**config.mk**
```make
export PLATFORM = asap7
export DESIGN_NAME = psa_accum_unit
export DESIGN_NICKNAME = d
export VERILOG_FILES = /design/src/rtl/psa_accum_unit.sv
export SDC_FILE = /design/constraint.sdc
export NUM_CORES = 1
export LEC_CHECK = 0
export BUFFER_PORTS_ARGS = -buffer_cell BUFx2_ASAP7_75t_R
export CORE_ASPECT_RATIO = 2
export CORE_MARGIN = 1.5
export CORE_UTILIZATION = 45
export CORNER = BC
export CTS_BUF_LIST = BUFx4_ASAP7_75t_R BUFx8_ASAP7_75t_R
export DETAILED_ROUTE_END_ITERATION = 16
export GPL_TIMING_DRIVEN = 0
export HOLD_SLACK_MARGIN = 5.0
export PLACE_DENSITY = 0.74
export SLEW_MARGIN = 20
export SYNTH_ARGS = -nofsm -noshare
export SYNTH_HDL_FRONTEND = slang
export SYNTH_SLANG_ARGS = --single-unit
```
**constraint.sdc**
```tcl
# times in ps, capacitances in fF
create_clock -name clk -period 220 [get_ports clk]
set_clock_uncertainty 5 [all_clocks]
set_input_delay 11 -clock clk [delete_from_list [all_inputs] [get_ports clk]]
set_output_delay 11 -clock clk [all_outputs]
set_load 5 [all_outputs]
```
**src/rtl/psa_accum_unit.sv**
```systemverilog
// Multi-operand packed accumulator: sums a stream of 16-bit operands as four
// independent 4-bit lanes and reports per-lane sticky carry flags.
module psa_accum_unit #(
    parameter int NUM_OPS = 4
) (
    input  logic        clk,
    input  logic        rst,
    input  logic        start,
    input  logic        in_valid,
    input  logic [15:0] in_data,
    output logic        in_ready,
    output logic        out_valid,
    input  logic        out_ready,
    output logic [15:0] acc,
    output logic [3:0]  err_lane,
    output logic        error,
    output logic        busy
);

    typedef enum logic [1:0] {
        S_IDLE  = 2'd0,
        S_ACCUM = 2'd1,
        S_DONE  = 2'd2
    } state_t;

    localparam logic [7:0] LAST_IDX = 8'(NUM_OPS - 1);

    state_t      state_q, state_d;
    logic [15:0] acc_q, acc_d;
    logic [3:0]  err_q, err_d;
    logic [7:0]  count_q, count_d;
    logic [4:0]  lane_sum_s;

    // Lane add with its carry-out in bit 4; lanes never see each other's carry.
    function automatic logic [4:0] lane_add(input logic [3:0] a, input logic [3:0] b);
        return {1'b0, a} + {1'b0, b};
    endfunction

    // State, accumulator, flag and operand-count registers.
    always_ff @(posedge clk or posedge rst) begin
        if (rst) begin
            state_q <= S_IDLE;
            acc_q   <= 16'd0;
            err_q   <= 4'd0;
            count_q <= 8'd0;
        end else begin
            state_q <= state_d;
            acc_q   <= acc_d;
            err_q   <= err_d;
            count_q <= count_d;
        end
    end

    // Next-state and datapath update.
    always_comb begin
        state_d    = state_q;
        acc_d      = acc_q;
        err_d      = err_q;
        count_d    = count_q;
        lane_sum_s = 5'd0;
        case (state_q)
            S_IDLE: begin
                if (start) begin
                    state_d = S_ACCUM;
                    acc_d   = 16'd0;
                    err_d   = 4'd0;
                    count_d = 8'd0;
                end else begin
                    state_d = S_IDLE;
                end
            end
            S_ACCUM: begin
                if (in_valid) begin
                    for (int i = 0; i < 4; i++) begin
                        lane_sum_s       = lane_add(acc_q[4*i +: 4], in_data[4*i +: 4]);
                        acc_d[4*i +: 4]  = lane_sum_s[3:0];
                        err_d[i]         = err_q[i] | lane_sum_s[4];
                    end
                    count_d = count_q + 8'd1;
                    if (count_q == LAST_IDX) begin
                        state_d = S_DONE;
                    end else begin
                        state_d = S_ACCUM;
                    end
                end else begin
                    state_d = S_ACCUM;
                end
            end
            S_DONE: begin
                if (out_ready) begin
                    state_d = S_IDLE;
                end else begin
                    state_d = S_DONE;
                end
            end
            default: begin
                state_d = S_IDLE;
            end
        endcase
    end

    // Handshake and status outputs decode directly from registered state.
    assign in_ready  = (state_q == S_ACCUM);
    assign out_valid = (state_q == S_DONE);
    assign busy      = (state_q != S_IDLE);
    assign acc       = acc_q;
    assign err_lane  = err_q;
    assign error     = |err_q;

endmodule
```
* Word-level counts from Yosys, hierarchy flattened
Index checks and enable logic that the tools add are counted.
** Operators by class
- Muxes and demuxes :: 14
- $add $sub $neg :: 5
- Equality and inequality tests :: 5
- Reductions and logical operators :: 5
- Bitwise logic cells :: 4
** Operators by type and width (number)
- two-way mux 16 bit :: 2
- one-hot mux 16 bit (2 select lines) :: 1
- adder 4 x 4 -> 5 bit :: 4
- two-way mux 8 bit :: 2
- one-hot mux 8 bit (2 select lines) :: 1
- adder 8 x 1 -> 8 bit (second input constant) :: 1
- equality test 8 x 2 -> 1 bit (second input constant) :: 1
- two-way mux 4 bit :: 2
- one-hot mux 4 bit (2 select lines) :: 1
- two-way mux 2 bit :: 3
- one-hot mux 2 bit (3 select lines) :: 1
- inequality test 2 bit (second input constant) :: 2
- bitwise OR 1 bit :: 4
- nonzero test 2 bit :: 2
- OR reduction 4 bit :: 1
- AND reduction 3 bit :: 1
- equality test 2 x 1 -> 1 bit (second input constant) :: 1
- equality test 2 bit (second input constant) :: 1
- logical NOT 2 bit :: 1
- two-way mux 1 bit :: 1
** Storage, ports and cells
- Output and inout port bits :: 24
- Bits of input ports :: 21
- Bits in registers :: 30
- Logic and storage cells :: 37

* Logic depth before layout (Yosys ltp)
Gate-level depths: netlist of the first run.
- Depth in word-level cells :: 4
- Depth in mapped cells :: 7
- Mapped depth without buffers :: 7

* Worst setup path before layout of the first run
No wires, ideal clock.
- Path type :: reg-to-reg
- From :: register state_q[1]
- To :: register count_q[4]
- Required time :: 200.4 ps
- Clock period less this slack :: 203.2 ps
- Data arrival time :: 183.5 ps
- Setup slack :: 16.8 ps
- Setup time :: 14.6 ps
- Stages on the path, launching flop included :: 8
- Path buffers :: 2
- Cell sequence :: DFFASRHQNx1 BUFx6f NAND3x2 OA31x2 OR5x1 BUFx3 XOR2x2 AND2x2
** On the way
- Cells in the longest elaborated chain, start to end :: 3
- Elaborated cells on any way between the ends :: 7
- Classes of those cells :: eq/ne (3); mux (1); reduce/logical (3)
** Ends and longest elaborated chain
- start: declaration :: RTL line 28 : state_t state_q, state_d;
- start signal: assignment :: RTL line 47 : state_q <= state_d;
- equality test 2 x 1 -> 1 bit or logical NOT 2 bit (tied branches) :: RTL line 61 : case (state_q)
- inequality test 2 bit (no source line) or nonzero test 2 bit (tied branches)
- AND reduction 3 bit (no source line)
- end signal: assignment :: RTL line 50 : count_q <= count_d;
- end: declaration :: RTL line 31 : logic [7:0] count_q, count_d;
Parallel ways exist; a longest one is shown, timed or not.
A chain may end at the register's enable or synchronous reset.

* Worst setup path after layout of the first run
- From :: register state_q[0]
- To :: register count_q[4]
The elaborated chain is that of the path after synthesis.

==> results_dict.tcl, run 1 <==
set metrics [dict create \
    reg2reg_slack_ps 9 \
    synth.cell_area_um2 29.3 \
    cp_max_fo 7 \
    num-fill-cells 379 \
    drt_wl_total_um 668 \
    die_area_um2 125 \
    async_reset_ff_share_pct 100 \
    clock.fmax_ghz 4.73 \
    start_util_pct 46.7 \
    num_rows 41 \
    endpoint_kind "flip-flop" \
    fp.dieH_um 14.4 \
    cts_tree "built" \
    vdd_drop_max_mv 16.8 \
    ioPinCount 45 \
    reg2reg_depth 7 \
    grt_pass1_wl_mm 1.08 \
    track_usage_pct 6.65 \
    final.setup.tns_ps 0 \
    reg2reg_to "count_q[4]$_DFFE_PP0P_" \
    hpwl_um 522 \
    cts.sinks 30 \
    seq_area_um2 11.4 \
    drt_first_iter_violations 22 \
    tightest_slew_ps 184 \
    cts_inserted_buffers 5 \
    synth-seq-area-share_pct 38.8 \
    vias_per_cell 5.88 \
    first_global_vias 2349 \
    reg2reg_from "state_q[0]$_DFF_PP0_" \
    gp_routability_congestion 0.510 \
    firstDrtPassIters 3 \
    max_cap_violations 0 \
    min_from "in_data[11]" \
    dr_wl_m3_um 394 \
    holdPathEnd "acc[11]$_DFFE_PP0P_" \
    crit_type "reg -> reg" \
    hold_viol 0 \
    clockRootBuffer "BUFx4" \
    rsz0062_at_grt "no" \
    cts_resized 0 \
    syn_to_final_growth_pct 32.7 \
    port_buffers 43 \
    powerDensity_nw_per_um2 35400 \
    drc 0 \
    n_antenna_cell 0 \
    start_kind "flip-flop" \
    postSynthCellCount 213 \
    syn_avg_cell_area_um2 0.138 \
    yosys_most_used_dff "DFFASRHQNx1" \
    finalSetupViolations 0 \
    hp-class "in -> reg" \
    core_um2 62.8 \
    status "finished clean" \
    fin_crit_ps 211 \
    wl_m2_um 194 \
    ys_seq_elements 30 \
    worstSkewPairLatency_ps 40 \
    routedWlPerCell_um 1.66 \
    htreeDepth 2 \
    multi_input_area_um2 15.5 \
    nNetsFinal 345 \
    clk_path_buf_depth 2 \
    ys_warn_count 1 \
    min_path_cells 4 \
    die_w_um 8.70 \
    crit_required_ps 242 \
    clk_pin_slew_worst_paths_ps 14 \
    drv_slew 0 \
    worstPathArrival_ps 233 \
    slew_headroom_pct 42.5 \
    period_share_pct 96.1 \
    overflow 0 \
    holdWs_ps 7.30 \
    yosysUniqueCellTypes 32 \
    grt_max_degree 31 \
    layout-drive-gt1-share_pct 41.9 \
    vias 2362 \
    antenna_left 0 \
    m4_length_um 49 \
    leakagePower_uw 0.0199 \
]
## cells in the mapped netlist, drive strengths merged (4+ instances only)
cell type  count  area, µm²
OA211         10       1.17
XNOR2          7       1.12
AO22           5      0.656
AO21          16       1.40
OR3            5      0.437
AND3          15       1.33
AND5           5      0.583
INV           35       1.53
NAND2          9      0.787
FA             4      0.816
AND2           8      0.700
BUF           10      0.889
OAI21         15       1.75
MAJ            6      0.787
DFFASRHQN     30       11.4
AO221          4      0.583
OA21           7      0.714
## power breakdown
group	leakage [µW]	internal, µW	switching [µW]
sequential	0.00351	345	96.3
clock	0.000533	75.6	66.0
combinational	0.0159	371	423
## routing by layer
metal  vias up  part of all wire [%]  track usage, %
M2        1288                    29            11.1
M4          33                   7.3            2.09
M5           0                   4.3            2.79
M3         128                    59            15.8
M7           -                     0               0
M1         913                     -               -
M6           0                     0               0
## layout make-up
class                   instances  share of cell area [%]
multi-input cells             137                    39.8
well taps                      82                    6.15
repair buffers                 71                    13.4
flip-flops and latches         30                    29.3
inverters                      35                    3.94
clock buffers                   7                    1.84
tie cells                      30                    3.38
plain buffers                  10                    2.29
## per-stage QoR
stage                     cell area (µm²)  worst slack [ps]  std cells  utilization, %  total power [µW]
after floorplan                      30.6              16.9        242               -              1070
after global placement               36.1              8.74        367            57.5              1210
after detailed placement             36.1              7.69        367            57.5              1220
after CTS                            38.8              5.59        401            61.8              1380
after global routing                 38.9              1.83        402            61.9              1430
final                                38.9              8.52        402            61.9              1380
## critical path, cell delays in order (launching register included)
cell and delay, ps:
DFFASRHQNx1 43, BUFx6f 18, NAND3x2 11, OA31x2 26, OR5x1 34, BUFx3 20
XOR2x2 26, AND2x2 14
## state kept, by name, indices dropped and copies added, names as in the netlist
signal / count
acc: 16
count_q: 8
err_lane: 4
state_q: 2
## logic make-up after synthesis
logic type	Yosys count	synth area share, %
compound gates	65	25.0
simple gates	53	17.3
flops	30	38.8
buf+inv	45	8.26
other cells	1	0.149
xor+xnor	9	4.93
fa+ha+maj	10	5.48
## worst max path at each step
stage                             endpoint  depth (start not counted)                  from
global placement    count_q[4]$_DFFE_PP0P_                          7  state_q[1]$_DFF_PP0_
finish              count_q[4]$_DFFE_PP0P_                          7  state_q[0]$_DFF_PP0_
detailed placement  count_q[4]$_DFFE_PP0P_                          7  state_q[1]$_DFF_PP0_
CTS                 count_q[4]$_DFFE_PP0P_                          7  state_q[0]$_DFF_PP0_
global route                      in_ready                          5  state_q[0]$_DFF_PP0_
floorplan           count_q[4]$_DFFE_PP0P_                          7  state_q[1]$_DFF_PP0_
## cell usage in the layout (no fill, tap or decap), types with 6 or more instances in the layout
cell type	Yosys	final
DFFASRHQNx1	30	30
XNOR2x2	7	7
BUFx2	7	77
TIEHIx1	1	30
AO21x1	16	16
OAI21x1	15	15
OA211x2	10	10
AND2x2	8	8
MAJx2	6	6
INVx1	35	35
OA21x2	7	7
BUFx4	0	7
AND3x1	14	14
NAND2x1	9	9
## timing repair
| action | CTS | global route |
|---|---|---|
| endpoints found under the setup margin | 0 | 1 |
| setup buffers | 0 | 1 |
| hold buffers | 27 | 0 |
| hold endpoints to repair | 18 | 0 |
Note: power is estimated with default switching activity, not from simulation.
==> inputs of run 2 (changes only) <==
BUFFER_PORTS_ARGS = unset   (was -buffer_cell BUFx2_ASAP7_75t_R)
DONT_BUFFER_PORTS = 1   (was unset)
PLACE_DENSITY = 0.68   (was 0.74)
==> results_dict.tcl, run 2 (synthesized netlist as in run 1, its figures left out) <==
set metrics [dict create \
    status "finished clean" \
    cts_tree "built" \
    start_util_pct 46.7 \
    overflow 0 \
    vias 2326 \
    vdd_drop_max_mv 19.3 \
    core_um2 62.8 \
    drc 0 \
    hold_viol 0 \
    num_rows 41 \
    final.setup.worst_slack_ps 7.02 \
    drt_wl_total_um 695 \
    final.setup.tns_ps 0 \
    finalSetupViolations 0 \
    track_usage_pct 6.79 \
    n_antenna_cell 0 \
    path_cells "BUFx6f > NAND3x2 > OA31x2 > OR5x1 > BUFx3 > XOR2x2 > AND2x2" \
    slew_headroom_pct 39.8 \
    fp.dieH_um 14.4 \
    cp_slowest_cell "DFFASRHQNx1" \
    final_common_cell "BUFx2" \
    ioPinCount 45 \
    cts.sinks 30 \
    drv_slew 0 \
    period_share_pct 96.8 \
    hpwl_um 509 \
    clk_pin_slew_worst_paths_ps 14 \
    first_global_vias 2308 \
    firstDrtPassIters 2 \
    dp_slack_ps 8.34 \
    worstPathArrival_ps 235 \
    nNetsFinal 329 \
    endpoint_kind "flip-flop" \
    max_cap_violations 0 \
    port_buffers 0 \
    cts_setup_buffers 0 \
    crit_type "reg -> reg" \
    powerDensity_nw_per_um2 36200 \
    layout-drive-gt1-share_pct 38.8 \
    cts_inserted_buffers 5 \
    path_buf_inv 2 \
    power_uw 1370 \
    leakagePower_uw 0.0192 \
    grt_pass1_wl_mm 1.09 \
    die_w_um 8.70 \
    die_area_um2 125 \
    gp_routability_congestion 0.495 \
    vias_per_cell 6.03 \
    antenna_left 0 \
    routedWlPerCell_um 1.80 \
    syn_to_final_growth_pct 28.7 \
    rsz0062_at_grt "no" \
    path_delay_family "simple AND/OR/NAND/NOR gates" \
    start_kind "flip-flop" \
    tightest_slew_ps 193 \
    grt_max_degree 31 \
    hp-class "in -> reg" \
    clk_path_buf_depth 2 \
    largest_reg_flops 16 \
    clock.fmax_ghz 4.70 \
    crit_required_ps 242 \
    fin_crit_ps 213 \
    htreeDepth 2 \
    final_cell_mix "BUFx2, INVx1, DFFASRHQNx1, TIEHIx1, AO21x1" \
    worstSkewPairLatency_ps 41 \
    drt_first_iter_violations 20 \
    cp_slowest_stage_delay_ps 43 \
    cp_max_fo 10 \
    clockRootBuffer "BUFx4" \
]
## run 2: cell count changes in the layout (fill, tap and decap cells not counted)
| cell | delta |
|---|---|
| BUFx2 | -16 |
## run 2: area by class of cell
cell class / instances / area (µm²)
inverters: 35 / 1.53
flip-flops and latches: 30 / 11.4
plain buffers: 10 / 0.904
tie cells: 30 / 1.31
multi-input cells: 137 / 15.5
clock buffers: 7 / 0.714
well taps: 82 / 2.39
repair buffers: 55 / 4.01
fillers: 367 / 25.1
## run 2: final timing paths
check | startpoint | endpoint | slack (ps) | cells after the start
max | state_q[1]$_DFF_PP0_ | count_q[4]$_DFFE_PP0P_ | 7 | 7
min | start | err_lane[1]$_DFFE_PP0P_ | 6 | 3
max reg2reg | state_q[1]$_DFF_PP0_ | count_q[4]$_DFFE_PP0P_ | 7 | 7
min reg2reg | count_q[6]$_DFFE_PP0P_ | count_q[6]$_DFFE_PP0P_ | 38 | 1
max in group asynchronous | rst | acc[14]$_DFFE_PP0P_ | 167 | 2
min in group asynchronous | rst | acc[5]$_DFFE_PP0P_ | 14 | 2
## run 2: through the flow
| stage | instances | hold slack, ps | instance area [µm²] | util, % |
|---|---|---|---|---|
| 5_1_grt | 386 | 5.19 | 37.7 | 60.0 |
| 2_1_floorplan | 242 | 13.3 | 30.6 | - |
| 3_3_place_gp | 324 | 14.3 | 33.0 | 52.5 |
| 4_1_cts | 386 | 5.25 | 37.7 | 60.0 |
| 6_report | 386 | 6.00 | 37.7 | 60.0 |
| 3_5_place_dp | 324 | 14.0 | 33.0 | 52.5 |
## run 2: metal layers
layer,vias up,global-route usage (%),wire length (µm)
M3,106,15.8,394
M5,0,2.85,41
M4,34,2.38,48
M7,-,0,0
M1,881,-,-
M6,0,0,0
M2,1305,11.5,210
## run 2: tightest hold or removal path: cells and delay by family
kind                   cells  cell delay (ps)
buffers and inverters      1               13
AND/OR/NAND/NOR            2               39
## run 2: timing repair
action,4_1_cts,5_1_grt
gates resized for setup,0,1
hold endpoints to repair,46,0
hold buffers,55,0
endpoints found under the setup margin,0,1
## run 2: power breakdown
group          internal [µW]  switching (µW)
Combinational            361             419
Sequential               345            95.1
Clock                   75.7            69.1
==> inputs of run 3 (changes only) <==
ABC_CLOCK_PERIOD_IN_PS = 220   (was unset)
CAP_MARGIN = 20   (was unset)
SETUP_SLACK_MARGIN = 10.0   (was unset)
==> results_dict.tcl, run 3 (synthesized netlist as in run 1, its figures left out) <==
set metrics [dict create \
    track_usage_pct 6.79 \
    period_share_pct 93.6 \
    cts_inserted_buffers 5 \
    min_path_cells 3 \
    clk_pin_slew_worst_paths_ps 14 \
    endpoint_kind "flip-flop" \
    leakagePower_uw 0.0192 \
    holdPathEnd "err_lane[1]$_DFFE_PP0P_" \
    cts_tree "built" \
    htreeDepth 2 \
    ioPinCount 45 \
    reg2reg_from "state_q[1]$_DFF_PP0_" \
    syn_to_final_growth_pct 28.8 \
    drc 0 \
    status "finished clean" \
    clock.fmax_ghz 4.86 \
    core_um2 62.8 \
    reg2reg_to "count_q[4]$_DFFE_PP0P_" \
    vdd_drop_max_mv 19.3 \
    first_global_vias 2282 \
    reg2reg_depth 7 \
    vias_per_cell 6.09 \
    die_w_um 8.70 \
    slew_headroom_pct 39.6 \
    worstPathArrival_ps 228 \
    final_cell_mix "BUFx2, INVx1, DFFASRHQNx1, TIEHIx1, AO21x1" \
    finalSetupViolations 0 \
    multi_input_area_um2 15.5 \
    layout-drive-gt1-share_pct 39.5 \
    hold_viol 0 \
    num-fill-cells 371 \
    fp.dieH_um 14.4 \
    hp-class "in -> reg" \
    path_delay_family "simple AND/OR/NAND/NOR gates" \
    rsz0062_at_grt "no" \
    die_area_um2 125 \
    cts.sinks 30 \
    seq_area_um2 11.4 \
    fin_crit_ps 206 \
    tightest_slew_ps 193 \
    num_rows 41 \
    cp_max_fo 10 \
    start_util_pct 46.7 \
    max_cap_violations 0 \
    gp_routability_congestion 0.495 \
    path_buf_inv 2 \
    clockRootBuffer "BUFx4" \
    dp_slack_ps 8.34 \
    worstSkewPairLatency_ps 41 \
    final.setup.tns_ps 0 \
    clk_path_buf_depth 2 \
    cp_slowest_stage_delay_ps 43 \
    cp_slowest_cell "DFFASRHQNx1" \
    routedWlPerCell_um 1.80 \
    antenna_left 0 \
    min_from "start" \
    overflow 0 \
    path_cells "BUFx6f > NAND3x2 > OA31x2 > OR5x1 > BUFx3 > XOR2x2 > AND2x2" \
    port_buffers 0 \
    final_common_cell "BUFx2" \
    final.setup.worst_slack_ps 14.0 \
    nNetsFinal 329 \
    n_antenna_cell 0 \
    crit_type "reg -> reg" \
    drt_wl_total_um 696 \
    crit_required_ps 242 \
    largest_reg_flops 16 \
    hpwl_um 509 \
    drv_slew 0 \
    grt_max_degree 31 \
    powerDensity_nw_per_um2 36100 \
    reg2reg_slack_ps 14 \
    firstDrtPassIters 2 \
    drt_first_iter_violations 26 \
    vias 2351 \
    start_kind "flip-flop" \
    grt_pass1_wl_mm 1.09 \
]
[run 3: how the worst max path moves through the flow]
stage	depth (start not counted)	startpoint	to
floorplan	7	state_q[1]$_DFF_PP0_	count_q[4]$_DFFE_PP0P_
global placement	7	state_q[1]$_DFF_PP0_	count_q[4]$_DFFE_PP0P_
global route	7	state_q[0]$_DFF_PP0_	acc[11]$_DFFE_PP0P_
detailed placement	7	state_q[1]$_DFF_PP0_	count_q[4]$_DFFE_PP0P_
CTS	7	acc[12]$_DFFE_PP0P_	err_lane[3]$_DFFE_PP0P_
finish	7	state_q[1]$_DFF_PP0_	count_q[4]$_DFFE_PP0P_
[run 3: worst min-delay path: stages]
cell and delay, ps:
BUFx2 13, AND3x1 27, NOR2x1 11
[run 3: power by group]
| group | switching [µW] | leakage (µW) | internal, µW |
|---|---|---|---|
| Sequential | 96.7 | 0.00351 | 345 |
| Combinational | 418 | 0.0151 | 357 |
| Clock | 69.1 | 0.000533 | 75.7 |
| Total | 584 | 0.0192 | 778 |
[run 3: cell type report]
class	instances	area share [%]
Multi-Input combinational cell	137	41.0
Sequential cell	30	30.2
Timing Repair Buffer	55	10.7
Tap cell	82	6.34
Inverter	35	4.14
Tie cell	30	3.48
Buffer	10	2.36
Clock buffer	7	1.89
[run 3: repair_timing]
item / 4_1_cts / 5_1_grt
resized for setup: 1 / 1
endpoints found under the setup margin: 2 / 1
setup buffers: 1 / 0
pin swaps: 0 / 0
hold endpoints to repair: 46 / 0
hold buffers: 54 / 0
[run 3: per-layer routing]
layer  global-route usage (%)  routed length, µm
M7                          0                  0
M3                       15.7                392
M4                       2.38                 56
M5                       2.88                 41
M2                       11.7                205
M6                          0                  0
[run 3: stage by stage]
| step | std cells | util, % | hold WS [ps] | power [µW] | instance area (µm²) |
|---|---|---|---|---|---|
| after CTS | 386 | 60.1 | 5.25 | 1370 | 37.7 |
| final | 386 | 60.1 | 5.88 | 1360 | 37.7 |
| after floorplan | 242 | - | 13.3 | 1070 | 30.6 |
| after detailed placement | 324 | 52.5 | 14.0 | 1140 | 33.0 |
| after global placement | 324 | 52.5 | 14.3 | 1130 | 33.0 |
| after global routing | 386 | 60.1 | 5.19 | 1410 | 37.7 |
